## config.mk

```make
export PLATFORM = ihp-sg13g2
export DESIGN_NAME = apb_regfile_slave
export DESIGN_NICKNAME = d
export VERILOG_FILES = /design/src/rtl/apb_pkg.sv /design/src/rtl/apb_wait_ctrl.sv /design/src/rtl/apb_regfile_slave.sv
export SDC_FILE = /design/constraint.sdc
export NUM_CORES = 1
export LEC_CHECK = 0
export BUFFER_PORTS_ARGS = -buffer_cell sg13g2_buf_2
export CORE_MARGIN = 20
export CORE_UTILIZATION = 51
export CTS_BUF_LIST = sg13g2_buf_2
export CTS_CLUSTER_DIAMETER = 200
export CTS_CLUSTER_SIZE = 6
export DETAILED_ROUTE_END_ITERATION = 12
export PLACE_DENSITY = 0.86
export SLEW_MARGIN = 0
export SYNTH_ARGS = -nofsm -noshare
export SYNTH_HDL_FRONTEND = slang
export SYNTH_SLANG_ARGS = --single-unit
export TNS_END_PERCENT = 100
```

## constraint.sdc

```tcl
create_clock -name i_clk -period 1.3 [get_ports i_clk]
set_input_delay 0.065 -clock i_clk [delete_from_list [all_inputs] [get_ports i_clk]]
set_output_delay 0.065 -clock i_clk [all_outputs]
set_load 0.03 [all_outputs]
```

## src/rtl/apb_pkg.sv

```systemverilog
`default_nettype none
// ============================================================================
// Module   : apb_pkg
// Purpose  : Shared APB slave types: FSM encoding, response codes, clog2 helper.
// Revision : 1.0
// ============================================================================
package apb_pkg;

    typedef enum logic [0:0] {
        ST_IDLE   = 1'b0,
        ST_ACCESS = 1'b1
    } apb_state_t;

    localparam logic APB_RESP_OKAY = 1'b0;
    localparam logic APB_RESP_ERR  = 1'b1;

    function automatic int clog2(input int value);
        int result;
        result = 0;
        while ((1 << result) < value) begin
            result = result + 1;
        end
        return result;
    endfunction

endpackage
`default_nettype wire

```

## src/rtl/apb_wait_ctrl.sv

```systemverilog
`default_nettype none
// ============================================================================
// Module   : apb_wait_ctrl
// Purpose  : Access-phase wait-state counter; PREADY decoded from registers only.
// Revision : 1.0
// ============================================================================
module apb_wait_ctrl #(
    parameter int WAIT_CYCLES = 3
) (
    input  logic i_clk,
    input  logic i_reset_n,
    input  logic i_start,
    input  logic i_in_access,
    output logic o_pready
);

    localparam logic [3:0] c_wait = WAIT_CYCLES[3:0];

    logic [3:0] r_cnt;

    // Counter saturates at WAIT_CYCLES, so != is equivalent to < here.
    always_ff @(posedge i_clk or negedge i_reset_n) begin
        if (!i_reset_n) begin
            r_cnt <= 4'd0;
        end else if (i_start) begin
            r_cnt <= 4'd0;
        end else if (i_in_access && (r_cnt != c_wait)) begin
            r_cnt <= r_cnt + 4'd1;
        end
    end

    assign o_pready = i_in_access && (r_cnt == c_wait);

endmodule
`default_nettype wire

```

## src/rtl/apb_regfile_slave.sv

```systemverilog
`default_nettype none
// ============================================================================
// Module   : apb_regfile_slave
// Purpose  : Parametrised APB3 register file with wait states, strobes, RO regs.
// Revision : 1.0
// ============================================================================
module apb_regfile_slave
    import apb_pkg::*;
#(
    parameter int                   ADDR_WIDTH  = 32,
    parameter int                   DATA_WIDTH  = 32,
    parameter int                   NUM_REGS    = 12,
    parameter int                   WAIT_CYCLES = 3,
    parameter logic [NUM_REGS-1:0]  RO_MASK     = {NUM_REGS{1'b0}}
) (
    input  logic                           i_clk,
    input  logic                           i_reset_n,
    input  logic                           i_psel,
    input  logic                           i_penable,
    input  logic                           i_pwrite,
    input  logic [ADDR_WIDTH-1:0]          i_paddr,
    input  logic [DATA_WIDTH-1:0]          i_pwdata,
    input  logic [DATA_WIDTH/8-1:0]        i_pstrb,
    output logic                           o_pready,
    output logic [DATA_WIDTH-1:0]          o_prdata,
    output logic                           o_pslverr,
    input  logic [NUM_REGS*DATA_WIDTH-1:0] i_ro_data,
    output logic [NUM_REGS*DATA_WIDTH-1:0] o_regs,
    output logic [NUM_REGS-1:0]            o_reg_wr
);

    localparam int NUM_LANES = DATA_WIDTH / 8;
    localparam int LSB       = clog2(NUM_LANES);
    localparam int IDX_W     = (NUM_REGS > 1) ? clog2(NUM_REGS) : 1;
    localparam int RO_PAD_W  = 1 << IDX_W;
    localparam logic [RO_PAD_W-1:0] c_ro_pad = RO_PAD_W'(RO_MASK);

    apb_state_t r_state, w_state_next;

    logic [ADDR_WIDTH-1:0]  w_idx_full;
    logic [IDX_W-1:0]       w_idx;
    logic                   w_misalign, w_out_of_range, w_err;
    logic                   w_setup, w_done, w_capture, w_pready;
    logic [IDX_W-1:0]       r_idx;
    logic                   r_write, r_err;
    logic [DATA_WIDTH-1:0]  r_wdata;
    logic [NUM_LANES-1:0]   r_strb;
    logic [DATA_WIDTH-1:0]  r_regs   [NUM_REGS];
    logic [DATA_WIDTH-1:0]  w_rd_vals[NUM_REGS];
    logic [DATA_WIDTH-1:0]  w_rd_sel;
    logic [NUM_REGS-1:0]    r_reg_wr;
    logic                   w_unused_ro;

    assign w_idx_full     = i_paddr >> LSB;
    assign w_idx          = w_idx_full[IDX_W-1:0];
    assign w_out_of_range = (w_idx_full >= ADDR_WIDTH'(NUM_REGS));

    generate
        if (LSB == 0) begin : g_no_align
            assign w_misalign = 1'b0;
        end else begin : g_align
            assign w_misalign = |i_paddr[LSB-1:0];
        end
    endgenerate

    assign w_err   = w_out_of_range || w_misalign || (i_pwrite && c_ro_pad[w_idx]);
    assign w_setup = i_psel && !i_penable;
    assign w_done  = i_psel && i_penable && w_pready;

    // Completion always returns to IDLE; IDLE doubles as the setup phase, so a
    // back-to-back setup is accepted on the very next cycle without a gap.
    always_comb begin
        w_state_next = r_state;
        w_capture    = 1'b0;
        case (r_state)
            ST_IDLE: begin
                if (w_setup) begin
                    w_state_next = ST_ACCESS;
                    w_capture    = 1'b1;
                end
            end
            ST_ACCESS: begin
                if (!i_psel || w_done) begin
                    w_state_next = ST_IDLE;
                end
            end
            default: w_state_next = ST_IDLE;
        endcase
    end

    always_ff @(posedge i_clk or negedge i_reset_n) begin
        if (!i_reset_n) begin
            r_state <= ST_IDLE;
        end else begin
            r_state <= w_state_next;
        end
    end

    always_ff @(posedge i_clk or negedge i_reset_n) begin
        if (!i_reset_n) begin
            r_idx   <= '0;
            r_write <= 1'b0;
            r_wdata <= '0;
            r_strb  <= '0;
            r_err   <= APB_RESP_OKAY;
        end else if (w_capture) begin
            r_idx   <= w_idx;
            r_write <= i_pwrite;
            r_wdata <= i_pwdata;
            r_strb  <= i_pstrb;
            r_err   <= w_err ? APB_RESP_ERR : APB_RESP_OKAY;
        end
    end

    apb_wait_ctrl #(
        .WAIT_CYCLES (WAIT_CYCLES)
    ) u_wait_ctrl (
        .i_clk       (i_clk),
        .i_reset_n   (i_reset_n),
        .i_start     (w_capture),
        .i_in_access (r_state == ST_ACCESS),
        .o_pready    (w_pready)
    );

    always_ff @(posedge i_clk or negedge i_reset_n) begin
        if (!i_reset_n) begin
            for (int n = 0; n < NUM_REGS; n++) begin
                r_regs[n] <= '0;
            end
            r_reg_wr <= '0;
        end else begin
            r_reg_wr <= '0;
            if (w_done && r_write && (r_err == APB_RESP_OKAY)) begin
                for (int n = 0; n < NUM_REGS; n++) begin
                    if (r_idx == IDX_W'(n)) begin
                        r_reg_wr[n] <= 1'b1;
                        for (int b = 0; b < NUM_LANES; b++) begin
                            if (r_strb[b]) begin
                                r_regs[n][b*8 +: 8] <= r_wdata[b*8 +: 8];
                            end
                        end
                    end
                end
            end
        end
    end

    generate
        for (genvar n = 0; n < NUM_REGS; n++) begin : g_regs
            if (RO_MASK[n]) begin : g_ro
                assign w_rd_vals[n] = i_ro_data[n*DATA_WIDTH +: DATA_WIDTH];
            end else begin : g_rw
                assign w_rd_vals[n] = r_regs[n];
            end
            assign o_regs[n*DATA_WIDTH +: DATA_WIDTH] = w_rd_vals[n];
        end
    endgenerate

    // Slices of i_ro_data belonging to RW registers are intentionally ignored.
    assign w_unused_ro = ^i_ro_data;

    always_comb begin
        w_rd_sel = '0;
        for (int n = 0; n < NUM_REGS; n++) begin
            if (r_idx == IDX_W'(n)) begin
                w_rd_sel = w_rd_vals[n];
            end
        end
    end

    assign o_pready  = w_pready;
    assign o_pslverr = w_pready ? r_err : APB_RESP_OKAY;
    assign o_prdata  = (w_pready && !r_write && (r_err == APB_RESP_OKAY)) ? w_rd_sel : '0;
    assign o_reg_wr  = r_reg_wr;

endmodule
`default_nettype wire

```

## ihp-sg13g2_excerpts/config.mk

```make
# Excerpt of ihp-sg13g2/config.mk
# A value set with ?= is a default, which the design's own settings replace.
export DONT_USE_CELLS += \
sg13g2_lgcp_1 \
sg13g2_sighold \
sg13g2_slgcp_1 \
sg13g2_dfrbp_2
export MIN_ROUTING_LAYER    ?= Metal2
export MAX_ROUTING_LAYER    ?= Metal5
```

## ihp-sg13g2_excerpts/tech.lef

```lef
# Excerpt of ihp-sg13g2/lef/sg13g2_tech.lef
LAYER Metal1
  TYPE ROUTING ;
  DIRECTION HORIZONTAL ;
  PITCH 0.42 ;
  WIDTH 0.16 ;
END Metal1
LAYER Metal2
  TYPE ROUTING ;
  DIRECTION VERTICAL ;
  PITCH 0.48 ;
  WIDTH 0.20 ;
END Metal2
LAYER Metal3
  TYPE ROUTING ;
  DIRECTION HORIZONTAL ;
  PITCH 0.42 ;
  WIDTH 0.20 ;
END Metal3
LAYER Metal4
  TYPE ROUTING ;
  DIRECTION VERTICAL ;
  PITCH 0.48 ;
  WIDTH 0.20 ;
END Metal4
LAYER Metal5
  TYPE ROUTING ;
  DIRECTION HORIZONTAL ;
  PITCH 0.42 ;
  WIDTH 0.20 ;
END Metal5
# Excerpt of ihp-sg13g2/lef/sg13g2_stdcell.lef
SITE CoreSite
  CLASS CORE ;
  SIZE 0.48 BY 3.78 ;
END CoreSite
```

## ihp-sg13g2_excerpts/setRC.tcl

```tcl
# Excerpt of ihp-sg13g2/setRC.tcl
# kohm/um and pF/um, for estimates until the routed wires are extracted.
set_layer_rc -layer Metal2 -resistance 2.53519E-03 -capacitance 1.69121E-04
set_layer_rc -layer Metal3 -resistance 1.54329E-03 -capacitance 1.82832E-04
set_layer_rc -layer Metal4 -resistance 6.31424E-04 -capacitance 1.66454E-04
set_layer_rc -layer Metal5 -resistance 6.84051E-04 -capacitance 8.57431E-05
set_wire_rc -signal -resistance 2.07259E-03 -capacitance 1.73072E-04
set_wire_rc -clock -resistance 2.48603E-03 -capacitance 1.44812E-04
```

## ihp-sg13g2_excerpts/cells.lib

```liberty
/* Parts of the Liberty data used for synthesis and timing (excerpt, values as in the source). It
   holds, for a selection of cell families, the type with the most total area after synthesis of run
   1. It also covers part of the worst setup path after layout of run 1. Delay tables are given for
   some arcs of that path, cut to the rows and columns near its slews and loads. Of an arc's
   conditions, only those that set its delay on the path are kept. The other tables are samples, cut
   to their first index points. Other cells, attributes and tables are omitted. */
/* ihp-sg13g2/lib/sg13g2_stdcell_typ_1p20V_25C.lib */
library (sg13g2_stdcell_typ_1p20V_25C) {
  delay_model : table_lookup;
  capacitive_load_unit (1,pf);
  leakage_power_unit : "1pW";
  time_unit : "1ns";
  voltage_unit : "1V";
  nom_temperature : 25;
  nom_voltage : 1.2;
  operating_conditions (sg13g2_stdcell_typ_1p20V_25C) {
    process : 1;
    temperature : 25;
    voltage : 1.2;
  }
  power_lut_template (POWER_7x7ds1) {
    variable_1 : input_transition_time;
    variable_2 : total_output_net_capacitance;
  }
  lu_table_template (TIMING_DELAY_7x7ds1) {
    variable_1 : input_net_transition;
    variable_2 : total_output_net_capacitance;
  }
  power_lut_template (passive_POWER_7x1ds1) {
    variable_1 : input_transition_time;
  }
  cell (sg13g2_a21oi_2) {
    area : 14.5152;
    pin (Y) {
      direction : "output";
      function : "!((A1*A2)+B1)";
      timing () {
        related_pin : "A2";
        timing_sense : negative_unate;
        timing_type : combinational;
        cell_fall (TIMING_DELAY_7x7ds1) {
          index_1 ("0.174, 0.3294");
          index_2 ("0.001, 0.0468");
          values ( \
            "0.0866366, 0.20758", \
            "0.11129, 0.26087" \
          );
        }
      }
    }
    pin (A1) {
      direction : "input";
      capacitance : 0.00581304;
    }
    pin (A2) {
      direction : "input";
      capacitance : 0.00608028;
    }
    pin (B1) {
      direction : "input";
      capacitance : 0.00564011;
    }
  }
  cell (sg13g2_a22oi_1) {
    area : 10.8486;
    cell_leakage_power : 138.865;
    pin (Y) {
      direction : "output";
      function : "!((A1*A2)+(B1*B2))";
      timing () {
        related_pin : "B1";
        timing_sense : negative_unate;
        timing_type : combinational;
        when : "(A1 * !A2)";
        cell_rise (TIMING_DELAY_7x7ds1) {
          index_1 ("0.0186, 0.0966, 0.174");
          index_2 ("0.001, 0.0234");
          values ( \
            "0.0570122, 0.189285", \
            "0.0875936, 0.225227", \
            "0.108453, 0.259634" \
          );
        }
      }
    }
    pin (A1) {
      direction : "input";
      capacitance : 0.00310361;
    }
    pin (A2) {
      direction : "input";
      capacitance : 0.00309569;
    }
    pin (B1) {
      direction : "input";
      capacitance : 0.00303787;
    }
    pin (B2) {
      direction : "input";
      capacitance : 0.00301539;
    }
  }
  cell (sg13g2_buf_8) {
    area : 23.5872;
    pin (X) {
      direction : "output";
      function : "A";
      timing () {
        related_pin : "A";
        timing_sense : positive_unate;
        timing_type : combinational;
        cell_rise (TIMING_DELAY_7x7ds1) {
          index_1 ("0.0186, 0.0966, 0.174");
          index_2 ("0.001, 0.1872");
          values ( \
            "0.0558704, 0.128711", \
            "0.0936785, 0.167695", \
            "0.118276, 0.194256" \
          );
        }
        cell_fall (TIMING_DELAY_7x7ds1) {
          index_1 ("0.0186, 0.0966, 0.174");
          index_2 ("0.001, 0.1872");
          values ( \
            "0.0630408, 0.128584", \
            "0.100198, 0.166951", \
            "0.124937, 0.193854" \
          );
        }
      }
    }
    pin (A) {
      direction : "input";
      capacitance : 0.00856578;
    }
  }
  cell (sg13g2_dfrbpq_1) {
    area : 48.9888;
    cell_leakage_power : 510.516;
    pin (Q) {
      direction : "output";
      function : "IQ";
    }
    pin (CLK) {
      direction : "input";
      capacitance : 0.00276968;
      internal_power () {
        rise_power (passive_POWER_7x1ds1) {
          index_1 ("0.0186, 0.0966, 0.174");
          values ( \
            "0.0110468, 0.0106605, 0.0106869" \
          );
        }
      }
    }
    pin (D) {
      direction : "input";
      capacitance : 0.00141962;
    }
    pin (RESET_B) {
      direction : "input";
      capacitance : 0.00508666;
    }
    ff (IQ,IQN) {
      clear : "RESET_B'";
      clocked_on : "CLK";
      next_state : "D";
    }
  }
  cell (sg13g2_dfrbpq_2) {
    area : 50.8032;
    pin (Q) {
      direction : "output";
      function : "IQ";
      timing () {
        related_pin : "CLK";
        timing_sense : non_unate;
        timing_type : rising_edge;
        cell_rise (TIMING_DELAY_7x7ds1) {
          index_1 ("0.0186, 0.0966");
          index_2 ("0.001, 0.0468");
          values ( \
            "0.167479, 0.239245", \
            "0.205028, 0.276785" \
          );
        }
      }
    }
    pin (CLK) {
      direction : "input";
      capacitance : 0.00277906;
    }
    pin (D) {
      direction : "input";
      capacitance : 0.00142328;
    }
    pin (RESET_B) {
      direction : "input";
      capacitance : 0.00513072;
    }
    ff (IQ,IQN) {
      clear : "RESET_B'";
      clocked_on : "CLK";
      next_state : "D";
    }
  }
  cell (sg13g2_mux2_1) {
    area : 18.144;
    cell_leakage_power : 246.339;
    pin (X) {
      direction : "output";
      function : "(!S*A0)+(S*A1)";
      timing () {
        related_pin : "S";
        timing_sense : negative_unate;
        timing_type : combinational;
        when : "(A0 * !A1)";
        cell_fall (TIMING_DELAY_7x7ds1) {
          index_1 ("0.0186, 0.0966");
          index_2 ("0.001, 0.0234");
          values ( \
            "0.138607, 0.204684", \
            "0.171992, 0.237997" \
          );
        }
      }
      internal_power () {
        related_pin : "S";
        rise_power (POWER_7x7ds1) {
          index_1 ("0.0186, 0.0966, 0.174");
          index_2 ("0.001, 0.0234, 0.039");
          values ( \
            "0.00907677, 0.00945737, 0.00948487", \
            "0.00898543, 0.00934673, 0.00940513", \
            "0.00895423, 0.00924473, 0.00930633" \
          );
        }
      }
    }
    pin (A0) {
      direction : "input";
      capacitance : 0.00278055;
    }
    pin (A1) {
      direction : "input";
      capacitance : 0.00288461;
    }
    pin (S) {
      direction : "input";
      capacitance : 0.00505031;
    }
  }
  cell (sg13g2_nor2_1) {
    area : 7.2576;
    pin (Y) {
      direction : "output";
      function : "!(A+B)";
      timing () {
        related_pin : "B";
        timing_sense : negative_unate;
        timing_type : combinational;
        cell_fall (TIMING_DELAY_7x7ds1) {
          index_1 ("0.0186, 0.0966, 0.174");
          index_2 ("0.001, 0.0234");
          values ( \
            "0.0219387, 0.0737406", \
            "0.0431965, 0.119781", \
            "0.0545436, 0.154157" \
          );
        }
      }
    }
    pin (A) {
      direction : "input";
      capacitance : 0.00304068;
    }
    pin (B) {
      direction : "input";
      capacitance : 0.00291906;
    }
  }
}
```

Use of the excerpt's cells after synthesis of run 1
{"lib_cell": "dfrbpq_1", "count": 443, "total_area_um2": 21702.0}
{"lib_cell": "mux2_1", "count": 472, "total_area_um2": 8564.0}
{"lib_cell": "a22oi_1", "count": 92, "total_area_um2": 998.1}
{"lib_cell": "buf_8", "count": 36, "total_area_um2": 849.1}
{"lib_cell": "nor2_1", "count": 54, "total_area_um2": 391.9}
{"lib_cell": "types not in the excerpt (29)", "count": 610, "total_area_um2": 5954.9}
{"lib_cell": "total", "count": 1707, "total_area_um2": 38460.0}

Slew, load and delay along the final worst setup path of run 1
Loads are pin plus wire capacitance. Wire resistance can move a delay away from a plain table lookup.
{"block": "layout_path_start", "path_kind": "flip-flop to output port", "launch_clk_at_ns": 0.5910}
{"lib_cell": "dfrbpq_2", "pins": "CLK->Q", "edge_in_out": "rise->rise", "wire_delay_in_ns": 0.0000, "in_slew_ns": 0.0774, "load_pF": 0.0450, "cell_delay_ns": 0.2644, "t_out_ns": 0.8554}
{"lib_cell": "buf_8", "pins": "A->X", "edge_in_out": "rise->rise", "wire_delay_in_ns": 0.0007, "in_slew_ns": 0.1009, "load_pF": 0.0489, "cell_delay_ns": 0.1136, "t_out_ns": 0.9697}
{"lib_cell": "buf_16", "pins": "A->X", "edge_in_out": "rise->rise", "wire_delay_in_ns": 0.0014, "in_slew_ns": 0.0395, "load_pF": 0.0644, "cell_delay_ns": 0.0780, "t_out_ns": 1.0491}
{"lib_cell": "buf_1", "pins": "A->X", "edge_in_out": "rise->rise", "wire_delay_in_ns": 0.0021, "in_slew_ns": 0.0299, "load_pF": 0.0107, "cell_delay_ns": 0.0830, "t_out_ns": 1.1343}
{"lib_cell": "mux2_1", "pins": "S->X", "edge_in_out": "rise->fall", "wire_delay_in_ns": 0.0002, "in_slew_ns": 0.0522, "load_pF": 0.0090, "cell_delay_ns": 0.1764, "t_out_ns": 1.3108}
{"lib_cell": "a22oi_1", "pins": "B1->Y", "edge_in_out": "fall->rise", "wire_delay_in_ns": 0.0001, "in_slew_ns": 0.0512, "load_pF": 0.0038, "cell_delay_ns": 0.0866, "t_out_ns": 1.3976}
{"lib_cell": "nor2_1", "pins": "B->Y", "edge_in_out": "rise->fall", "wire_delay_in_ns": 0.0000, "in_slew_ns": 0.0752, "load_pF": 0.0140, "cell_delay_ns": 0.0776, "t_out_ns": 1.4752}
{"lib_cell": "a221oi_1", "pins": "C1->Y", "edge_in_out": "fall->rise", "wire_delay_in_ns": 0.0003, "in_slew_ns": 0.0661, "load_pF": 0.0162, "cell_delay_ns": 0.1932, "t_out_ns": 1.6687}
{"lib_cell": "a21oi_2", "pins": "A2->Y", "edge_in_out": "rise->fall", "wire_delay_in_ns": 0.0004, "in_slew_ns": 0.2604, "load_pF": 0.0151, "cell_delay_ns": 0.1423, "t_out_ns": 1.8114}
{"lib_cell": "buf_8", "pins": "A->X", "edge_in_out": "fall->fall", "wire_delay_in_ns": 0.0003, "in_slew_ns": 0.0874, "load_pF": 0.0338, "cell_delay_ns": 0.1074, "t_out_ns": 1.9191}
{"block": "layout_capture", "t_arrival_ns": 1.9196, "required_time_ns": 1.2350, "path_slack_ns": -0.6846}

==> reports/results.tsv, run 1 <==
stage	metric	value	unit
critical_path	path_class	register to output port	
critical_path	worst_path_max_delay_cell	dfrbpq_2	
critical_path	end_kind	output port	
critical_path	required	1.24	ns
placement	io_buffers	502	
global_routing	grt_use_metal3	27.5	%
global_routing	antenna_found_initial	1	
placement	hpwl	96.8	mm
sta	drv_fanout	1	
cells_and_area	fin_nets	3126	
cells_and_area	diodes	0	
routing	post-route-drc-count	0	
sta	tightest_slew	0.302	ns
routing	drt_iter0_markers	1810	
logic_synthesis	synth_top_area_cell	dfrbpq_1	
sta	fin_crit_sh	153	%
critical_path	crit_chain	buf_8 > buf_16 > buf_1 > mux2_1 > a22oi_1 > nor2_1 > a221oi_1 > a21oi_2 > buf_8	
sta	hold_viol	0	
logic_synthesis	postSynthCellCount	1707	
logic_synthesis	synth-seq-area-share	56.4	%
cells_and_area	synthToLayoutAreaGrowth	32.8	%
floorplanning	initial_utilization	52.3	%
global_routing	grt_pass1_wl	174	mm
cells_and_area	drive_gt1_share	39.4	%
critical_path	critPathArrivalTime	1.92	ns
clock_tree	clock_path_buffers	3	
clock_tree	clk_pin_slew	0.08	ns
routing	dr_wl_metal3	61.2	mm
critical_path	worst-path-max-fanout	6	
clock_tree	cts.sinks	443	
routing	metal2_length	57.5	mm
floorplanning	dieArea	99000	sq um
logic_synthesis	synth_top_area_share	56.4	%
logic_synthesis	syn-num-nets	2164	
clock_tree	tritoncts	built	
floorplanning	die_w	315	microns
critical_path	max_stage_delay	0.26	ns
global_routing	grt_use_metal4	1.90	%
sta	fin_ws	-0.685	ns
critical_path	crit_buf_inv	4	
critical_path	worst-r2r-setup-slack	-0.39	ns
run_status	violations	max-fanout violations, negative setup slack	
placement	place_congestion	0.632	
sta	period_needed	1.98	ns
sta	finalClockSkew	0.0458	ns
routing	ant_nets	0	
clock_tree	clk_latency	0.59	ns
global_routing	grtUsageTotal	16.1	%
logic_synthesis	ys_seq_elements	443	
clock_tree	cts_made_buffers	91	
floorplanning	core_area	73600	sq um
pwr	ir_worst_vdd	0.0107	V
sta	finalSetupTns	-115.18	ns
worst_hold_path	hp-class	input pin to register	
routing	vias	19384	
floorplanning	tap_cells	0	
sta	rsz0062_at_grt	true	
clock_tree	cts_max_level	4	
logic_synthesis	avgSynthCellArea	22.5	sq um
floorplanning	row_count	71	
cells_and_area	final_common_cell	buf_2	
routing	viasPerCell	7.25	
cells_and_area	most-common-layout-cells	buf_2, mux2_1, dfrbpq_1	
pwr	power.density	571	nW/um^2
sta	finalSetupViolCount	402	
placement	dp_slack	-0.221	ns
critical_path	critPathMostFrequentCell	buf_8	
logic_synthesis	synth.distinct_cells	34	
routing	wire_per_inst	49.3	microns
sta	fmax	504	MHz
pwr	p_leak	1.93	uW
global_routing	grt_max_degree	17	
run	max_cap_violations	0	
critical_path	crit_path_start_kind	register	
floorplanning	die_height	315	microns
floorplanning	boundaryPins	887	
routing	wl	132	mm
clock_tree	cts-root-buf	buf_2	
routing	wl_metal4	12.3	mm
global_routing	gr-total-overflow	0	
logic_synthesis	ys.flop_type	dfrbpq_1	
global_routing	use_metal2	36.0	%
logic_synthesis	syn_area	38500	sq um
sta	drv_slew	0	
global_routing	grt_pass1_vias	18487	
run_status	status	finished with violations	
logic_synthesis	synth_warnings	1	
global_routing	grt_busiest_layer	Metal2	
critical_path	crit_family	compound AO/OA/AOI/OAI gates	
logic_synthesis	synthTopCellsByArea	dfrbpq_1, mux2_1, a22oi_1, buf_8, buf_1	
routing	dr.pass1.iters	5	
sta	slew_headroom	87.9	%
==> metal layers <==
metal | up-vias | share of wire (%)
Metal5 | - | 0.59
Metal4 | 80 | 9.3
Metal3 | 1514 | 46
Metal2 | 9480 | 44
Metal1 | 8310 | -
==> what timing repair did <==
item / 4_1_cts / 5_1_grt
hold buffers: 54 / 30
setup buffers: 46 / 69
endpoints found under the hold margin: 57 / 30
gates cloned: 0 / 0
pin swaps: 71 / 71
endpoints found under the setup margin: 406 / 433
gates resized for setup: 275 / 114
==> registers in the layout, summed over array words and instances (netlist names) <==
signal and cells:
o_regs 384, r_wdata 32, o_reg_wr 12, r_idx 4, r_strb 4, u_wait_ctrl.r_cnt 4, r_err 1, r_state 1
r_write 1
==> per-stage QoR <==
stage / power [uW] / hold WS (ns) / util, % / cells / instance area (sq um)
global placement: 23100 / 0.242 / 61.7 / 2409 / 45400
global route: 29700 / -0.00257 / 69.5 / 2674 / 51100
CTS: 28300 / 0.0174 / 67.3 / 2608 / 49500
detailed placement: 23200 / 0.242 / 61.8 / 2410 / 45400
finish: 29200 / 0.0747 / 69.5 / 2674 / 51100
floorplan: 21200 / 0.161 / - / 1707 / 38500
==> cell type report <==
type	count	area (sq um)
Multi-Input combinational cell	1031	14700
Inverter	26	158
Clock buffer	97	880
Timing Repair Buffer	1076	13700
Clock inverter	1	5.44
Sequential cell	443	21700
Fill cell	2902	22500
==> synthesized netlist by cell type (24+ instances only) <==
library cell    n
nand2_1        60
mux2_1        472
buf_2          53
o21ai_1        47
a21oi_1        51
nand2_2        30
buf_1          90
and2_1         28
buf_8          36
nor2b_1        24
nand3_1        37
dfrbpq_1      443
buf_4          28
a221oi_1       26
a22oi_1        92
nor2_1         54
inv_1          24
==> kinds of logic (layout without fill, tap and decap cells) <==
| kind of cell | Yosys count | in the layout | share of synthesized area (%) |
|---|---|---|---|
| muxes | 480 | 480 | 23.1 |
| xor gates and xnor gates | 2 | 2 | 0.0755 |
| buffers and inverters | 233 | 1200 | 6.59 |
| and+or+nand+nor | 323 | 323 | 7.63 |
| DFF | 443 | 443 | 56.4 |
| AOI/OAI and AO/OA | 226 | 226 | 6.22 |
==> report_power, final <==
| group | internal [uW] | switching, uW | total, uW |
|---|---|---|---|
| registers | 18700 | 338 | 19000 |
| logic | 2710 | 2730 | 5440 |
| clock network | 1480 | 3210 | 4690 |
==> worst paths after layout <==
path / depth (start not counted) / end / from
min in group asynchronous: 2 / r_wdata[15]$_DFFE_PN0P_ / i_reset_n
max in group asynchronous: 6 / r_wdata[1]$_DFFE_PN0P_ / i_reset_n
worst min register to register: 2 / r_strb[3]$_DFFE_PN0P_ / r_strb[3]$_DFFE_PN0P_
worst min-delay path: 3 / r_wdata[3]$_DFFE_PN0P_ / i_pwdata[3]
worst max register to register: 13 / o_regs[140]$_DFFE_PN0P_ / r_state$_DFF_PN0_
worst max-delay path: 9 / o_prdata[7] / r_idx[0]$_DFFE_PN0P_
==> worst min-delay path: stages <==
cell and delay (ns):
dlygate4sd3_1 0.35, buf_2 0.08, mux2_1 0.08
No activity file was read; power rests on OpenSTA's default activity.
==> inputs of run 2 (changes only) <==
Settings changed: CORE_UTILIZATION 51 to 52, MAX_ROUTING_LAYER set to Metal4, PLACE_DENSITY 0.86 to 0.87, SYNTH_HIERARCHICAL set to 1.
==> run 2 against run 1 <==
- the flow still finishes with violations (max-fanout violations, negative setup slack)
- sequential power about the same
- non-clock buffer count decreased by 32
- routed wire length decreased by 1.6%
- die area decreased by 0.48%
- global-route usage increased by 6.2 points
- maximum frequency about the same
- register-to-register slack improved by 0.05 ns
- critical path depth increased by 1
- synthesized cell count decreased by 1.3%
- total power decreased by 2.2%
- cell area decreased by 1.0%
- critical endpoint is now o_prdata[1]
- largest power group unchanged
==> reports/results.tsv, run 2 <==
stage	metric	value	unit	change
logic_synthesis	synth-seq-area-share	55.7	%	was 56.4%
routing	drt_iter0_markers	1848		was 1810
sta	finalClockSkew	0.0583	ns	was 0.0458 ns
critical_path	crit_family	simple AND/OR/NAND/NOR gates		was compound AO/OA/AOI/OAI gates
placement	place_congestion	0.828		was 0.632
global_routing	antenna_found_initial	1		unchanged
run_status	status	finished with violations		unchanged
floorplanning	initial_utilization	53.1	%	was 52.3%
logic_synthesis	synth.distinct_cells	35		was 34
global_routing	gr-total-overflow	0		unchanged
logic_synthesis	syn_area	39000	sq um	was 38500 sq um
floorplanning	die_height	314	microns	was 315 microns
global_routing	grt_pass1_wl	174	mm	about the same
routing	ant_nets	0		unchanged
critical_path	crit_buf_inv	4		unchanged
pwr	ir_worst_vdd	0.0104	V	was 0.0107 V
logic_synthesis	avgSynthCellArea	23.2	sq um	was 22.5 sq um
placement	io_buffers	502		unchanged
routing	viasPerCell	7.21		was 7.25
sta	period_needed	1.99	ns	was 1.98 ns
critical_path	path_class	register to output port		unchanged
sta	fmax	503	MHz	was 504 MHz
routing	wire_per_inst	49.5	microns	was 49.3 microns
placement	hpwl	95.5	mm	was 96.8 mm
sta	drv_fanout	1		unchanged
clock_tree	cts_made_buffers	91		unchanged
clock_tree	clk_pin_slew	0.09	ns	was 0.08 ns
worst_hold_path	hp-class	input pin to register		unchanged
sta	drv_slew	0		unchanged
sta	tightest_slew	0.280	ns	was 0.302 ns
logic_synthesis	yosysMostFrequentCell	mux2_1		unchanged
routing	dr.pass1.iters	5		unchanged
sta	hold_viol	0		unchanged
cells_and_area	fill_cells	2884		was 2902
logic_synthesis	synth_top_area_cell	dfrbpq_1		unchanged
clock_tree	cts-root-buf	buf_2		unchanged
floorplanning	row_count	71		unchanged
sta	finalSetupViolCount	422		was 402
logic_synthesis	synth_common_cells	mux2_1, dfrbpq_1, a22oi_1		unchanged
critical_path	max_stage_delay	0.22	ns	was 0.26 ns
logic_synthesis	syn-num-nets	2141		was 2164
logic_synthesis	postSynthCellCount	1684		was 1707
sta	slew_headroom	88.8	%	was 87.9%
run_status	violations	max-fanout violations, negative setup slack		unchanged
floorplanning	tap_cells	0		unchanged
cells_and_area	final_area	50600	sq um	was 51100 sq um
logic_synthesis	synthTopCellsByArea	dfrbpq_1, mux2_1, buf_8, a22oi_1, buf_1		was dfrbpq_1, mux2_1, a22oi_1, buf_8, buf_1
clock_tree	cts.sinks	443		unchanged
logic_synthesis	ys.flop_type	dfrbpq_1		unchanged
cells_and_area	fin_nets	3069		was 3126
routing	post-route-drc-count	0		unchanged
cells_and_area	final_common_cell	buf_2		unchanged
clock_tree	clk_latency	0.61	ns	was 0.59 ns
critical_path	end_kind	output port		unchanged
clock_tree	cts_max_level	4		unchanged
critical_path	critPathArrivalTime	1.92	ns	about the same
critical_path	worst_path_max_delay_cell	dfrbpq_2		unchanged
logic_synthesis	ys_seq_elements	443		unchanged
run	max_cap_violations	0		unchanged
pwr	power.density	564	nW/um^2	was 571 nW/um^2
cells_and_area	largest_reg_flops	384		unchanged
global_routing	grtUsageTotal	22.4	%	was 16.1%
sta	finalSetupTns	-128.54	ns	was -115.18 ns
critical_path	required	1.24	ns	about the same
cells_and_area	synthToLayoutAreaGrowth	29.7	%	was 32.8%
clock_tree	tritoncts	built		unchanged
cells_and_area	drive_gt1_share	39.4	%	about the same
pwr	p_leak	1.95	uW	was 1.93 uW
logic_synthesis	synth_warnings	4		was 1
sta	rsz0062_at_grt	true		unchanged
clock_tree	clock_path_buffers	3		unchanged
critical_path	worst-path-max-fanout	8		was 6
critical_path	critPathMostFrequentCell	nand2b_1		was buf_8
sta	fin_ws	-0.686	ns	was -0.685 ns
critical_path	crit_path_start_kind	register		unchanged
floorplanning	core_area	73400	sq um	was 73600 sq um
global_routing	grt_pass1_vias	18478		was 18487
global_routing	grt_max_degree	17		unchanged
floorplanning	boundaryPins	887		unchanged
logic_synthesis	synth_top_area_share	55.7	%	was 56.4%
routing	vias	18893		was 19384
sta	fin_crit_sh	153	%	about the same
routing	wl	130	mm	was 132 mm
placement	dpl_cell_area	45900	sq um	was 45400 sq um
cells_and_area	most-common-layout-cells	buf_2, mux2_1, dfrbpq_1		unchanged
floorplanning	dieArea	98500	sq um	was 99000 sq um
critical_path	crit_chain	nand3_1 > nor3_2 > nor2b_2 > buf_1 > nand2b_1 > buf_8 > buf_16 > nand2b_1 > o21ai_1 > buf_2		was buf_8 > buf_16 > buf_1 > mux2_1 > a22oi_1 > nor2_1 > a221oi_1 > a21oi_2 > buf_8
floorplanning	die_w	314	microns	was 315 microns
## run 2: changes by cell type after synthesis, sizes merged, moves of 5 or more
| cell | delta |
|---|---|
| mux2 | +12 |
| o21ai | -19 |
| nand2 | -13 |
| and3 | -8 |
| a221oi | -5 |
| nor2 | -17 |
| nand2b | +12 |
| and2 | +19 |
## run 2: worst min-delay path, stage by stage
cell and delay, ns:
dlygate4sd3_1 0.35, buf_2 0.07, mux2_1 0.08
## run 2: per-layer routing
| metal | track usage, % | routed length [microns] |
|---|---|---|
| Metal4 | 1.33 | 10400 |
| Metal3 | 28.8 | 63700 |
| Metal5 | - | 0 |
| Metal2 | 35.3 | 55600 |
## run 2: per-stage QoR
stage	hold slack, ns	instances	setup WS (ns)	util [%]	power [uW]
after detailed placement	0.225	2380	-0.275	62.5	23200
after global routing	-0.00500	2621	-0.871	68.9	29000
after floorplan	0.136	1684	-0.336	-	21200
after CTS	0.0326	2576	-0.617	67.6	27900
after global placement	0.216	2380	-0.236	62.5	23100
final	0.0665	2621	-0.686	68.9	28500
## run 2: final timing paths
kind,startpoint,depth (start not counted),slack (ns),to
worst min register to register,r_strb[2]$_DFFE_PN0P_,1,0.33,r_strb[2]$_DFFE_PN0P_
min in group asynchronous,i_reset_n,2,0.14,o_regs[221]$_DFFE_PN0P_
max in group asynchronous,i_reset_n,5,0.52,o_regs[326]$_DFFE_PN0P_
worst max register to register,u_wait_ctrl/r_cnt[0]$_DFFE_PN0P_,10,-0.34,o_regs[35]$_DFFE_PN0P_
worst max-delay path,u_wait_ctrl/r_cnt[0]$_DFFE_PN0P_,10,-0.69,o_prdata[1]
worst min-delay path,i_pwdata[7],3,0.07,r_wdata[7]$_DFFE_PN0P_
## run 2: area by class of cell
| class | instances | area (sq um) | area share (%) |
|---|---|---|---|
| Sequential cell | 443 | 21700 | 42.9 |
| Multi-Input combinational cell | 1010 | 14600 | 28.9 |
| Timing Repair Buffer | 1044 | 13200 | 26.0 |
| Clock buffer | 100 | 907 | 1.79 |
| Inverter | 22 | 134 | 0.265 |
| Clock inverter | 1 | 5.44 | 0.0108 |
| Antenna cell | 1 | 5.44 | 0.0108 |
## run 2: power breakdown
| part | internal [uW] | switching [uW] |
|---|---|---|
| Sequential | 18700 | 374 |
| Clock | 1520 | 3230 |
| Combinational | 2200 | 2480 |
## run 2: logic make-up after synthesis
kind of cell    Yosys count  share of synthesized area [%]
xor+xnor                  1                         0.0372
compound gates          201                           5.46
flops                   443                           55.7
simple gates            313                           7.39
buf+inv                 231                           7.86
mux                     495                           23.6
## run 2: timing repair
| action | in CTS | in global routing |
|---|---|---|
| endpoints found under the hold margin | 79 | 30 |
| pin swaps | 100 | 27 |
| setup endpoints to repair | 419 | 435 |
| hold buffers | 54 | 30 |
| resized for setup | 229 | 61 |
| setup buffers | 43 | 17 |
==> inputs of run 3 (changes only) <==
Settings changed: CAP_MARGIN set to 20, REMOVE_ABC_BUFFERS set to 1.
==> run 3 against run 2 <==
- the run still ends with max-fanout violations, negative setup slack unresolved
- total power hardly changed
- non-clock buffer count grew 16
- register-to-register slack gained 0.04 ns
- flip-flop and latch count stayed put
- combinational power hardly changed
==> reports/results.tsv, run 3 (same netlist as run 2, synthesis figures left out) <==
stage	metric	value	unit	change
placement	place_congestion	0.833		was 0.828
sta	period_needed	2.00	ns	was 1.99 ns
critical_path	regToRegStartpoint	u_wait_ctrl/r_cnt[0]$_DFFE_PN0P_		unchanged
sta	fin_crit_sh	154	%	was 153%
clock_tree	cts-root-buf	buf_2		unchanged
critical_path	worst-r2r-setup-slack	-0.30	ns	was -0.34 ns
clock_tree	cts.sinks	443		unchanged
sta	drv_fanout	1		unchanged
critical_path	critPathArrivalTime	1.93	ns	was 1.92 ns
floorplanning	die_w	314	microns	unchanged
sta	tightest_slew	0.274	ns	was 0.280 ns
global_routing	grtUsageTotal	22.4	%	about the same
sta	fin_ws	-0.698	ns	was -0.686 ns
cells_and_area	diodes	0		was 1
cells_and_area	synthToLayoutAreaGrowth	29.8	%	was 29.7%
sta	drv_slew	0		unchanged
global_routing	gr-total-overflow	0		unchanged
worst_hold_path	holdPathEnd	r_wdata[30]$_DFFE_PN0P_		was r_wdata[7]$_DFFE_PN0P_
routing	vias	19233		was 18893
critical_path	rr_endpoint	o_regs[81]$_DFFE_PN0P_		was o_regs[35]$_DFFE_PN0P_
run_status	status	finished with violations		unchanged
cells_and_area	largest_reg_flops	384		unchanged
pwr	power.density	563	nW/um^2	was 564 nW/um^2
clock_tree	clk_latency	0.59	ns	was 0.61 ns
cells_and_area	fin_util	68.9	%	about the same
floorplanning	initial_utilization	53.1	%	unchanged
routing	viasPerCell	7.30		was 7.21
sta	rsz0062_at_grt	true		unchanged
global_routing	grt_pass1_wl	175	mm	was 174 mm
clock_tree	cts_max_level	4		unchanged
floorplanning	boundaryPins	887		unchanged
routing	wl	130	mm	about the same
critical_path	required	1.24	ns	about the same
critical_path	worst-path-max-fanout	5		was 8
clock_tree	clk_pin_slew	0.08	ns	was 0.09 ns
routing	ant_nets	0		unchanged
floorplanning	row_count	71		unchanged
critical_path	crit_path_start_kind	register		unchanged
placement	io_buffers	502		unchanged
worst_hold_path	min_from	i_pwdata[30]		was i_pwdata[7]
sta	hold_viol	0		unchanged
sta	fmax	500	MHz	was 503 MHz
global_routing	grt_pass1_vias	18551		was 18478
global_routing	antenna_found_initial	0		was 1
critical_path	end_kind	output port		unchanged
routing	post-route-drc-count	0		unchanged
cells_and_area	most-common-layout-cells	buf_2, mux2_1, dfrbpq_1		unchanged
critical_path	path_class	register to output port		unchanged
routing	dr.pass1.iters	5		unchanged
run	max_cap_violations	0		unchanged
clock_tree	cts_made_buffers	91		unchanged
floorplanning	dieArea	98500	sq um	unchanged
cells_and_area	fin_nets	3085		was 3069
placement	hpwl	95.3	mm	was 95.5 mm
run_status	violations	max-fanout violations, negative setup slack		unchanged
floorplanning	tap_cells	0		unchanged
clock_tree	clock_path_buffers	3		unchanged
routing	drt_iter0_markers	1844		was 1848
sta	hold_slack	0.0676	ns	was 0.0665 ns
critical_path	ff2ff_path_depth	10		unchanged
pwr	p_leak	1.96	uW	was 1.95 uW
worst_hold_path	hp-class	input pin to register		unchanged
worst_hold_path	holdPathStages	3		unchanged
routing	wire_per_inst	49.2	microns	was 49.5 microns
sta	finalSetupViolCount	419		was 422
pwr	ir_worst_vdd	0.0120	V	was 0.0104 V
cells_and_area	drive_gt1_share	39.0	%	was 39.4%
global_routing	grt_max_degree	17		unchanged
floorplanning	core_area	73400	sq um	unchanged
cells_and_area	final_common_cell	buf_2		unchanged
sta	finalClockSkew	0.0487	ns	was 0.0583 ns
clock_tree	tritoncts	built		unchanged
placement	dp_slack	-0.272	ns	was -0.275 ns
sta	slew_headroom	89.1	%	was 88.8%
floorplanning	die_height	314	microns	unchanged
-- run 3: cell types whose count changed in the layout (fill, tap and decap cells not counted), moves of 3 or more --
cell	before	now
buf_1	177	191
buf_8	186	183
nor2_1	33	30
nor2_2	18	21
nor3_1	5	8
nor3_2	9	6
-- run 3: routing by layer --
layer	part of all wire (%)	wire (microns)	global-route usage, %	vias up
Metal4	9.3	12100	1.70	0
Metal5	0	0	-	-
Metal2	42	54900	36.0	9530
Metal3	48	62700	28.0	1507
Metal1	-	-	-	8196
-- run 3: layout make-up --
cell class | count | area, sq um
clock inverter | 1 | 5.44
fill | 2843 | 22800
timing repair buffer | 1060 | 13300
sequential | 443 | 21700
inverter | 22 | 131
clock buffer | 97 | 880
multi-input combinational | 1010 | 14600
-- run 3: worst max-delay path, stage by stage (launching register included) --
cell	delay [ns]
dfrbpq_2	0.23
buf_2	0.11
nor2b_2	0.17
buf_8	0.14
buf_1	0.09
buf_2	0.09
nand3_1	0.10
o21ai_1	0.08
nor3_1	0.08
a21oi_2	0.14
buf_8	0.12
-- run 3: stage by stage --
stage | cells | area [sq um] | total power [uW] | TNS [ns]
floorplan | 1475 | 36100 | 20800 | -578.25
global placement | 2394 | 46000 | 23200 | -74.44
detailed placement | 2395 | 46000 | 23300 | -83.29
CTS | 2571 | 49100 | 27700 | -88.95
global route | 2633 | 50600 | 29000 | -127.10
finish | 2633 | 50600 | 28500 | -109.75
-- run 3: power by group --
group	total (uW)	switching (uW)	internal (uW)
clock network	4730	3250	1470
registers	19100	369	18700
logic	4690	2450	2240
total	28500	6070	22400
-- run 3: worst max-delay path by stage --
| stage | start | to | slack, ns | cells past startpoint |
|---|---|---|---|---|
| 6_report | r_idx[3]$_DFFE_PN0P_ | o_prdata[25] | -0.70 | 10 |
| 5_1_grt | r_idx[3]$_DFFE_PN0P_ | o_prdata[25] | -0.84 | 10 |
| 4_1_cts | r_idx[3]$_DFFE_PN0P_ | o_prdata[11] | -0.64 | 8 |
| 3_5_place_dp | u_wait_ctrl/r_cnt[1]$_DFFE_PN0P_ | o_regs[87]$_DFFE_PN0P_ | -0.27 | 10 |
| 3_3_place_gp | r_state$_DFF_PN0_ | o_regs[87]$_DFFE_PN0P_ | -0.24 | 10 |
| 2_1_floorplan | r_state$_DFF_PN0_ | r_strb[0]$_DFFE_PN0P_ | -1.58 | 2 |
-- run 3: repair_timing --
item / in CTS / in global routing
pin swaps: 77 / 60
setup endpoints to repair: 427 / 427
setup buffers: 27 / 33
gates cloned: 0 / 0
hold buffers: 52 / 31
resized for setup: 178 / 107
hold endpoints to repair: 63 / 31
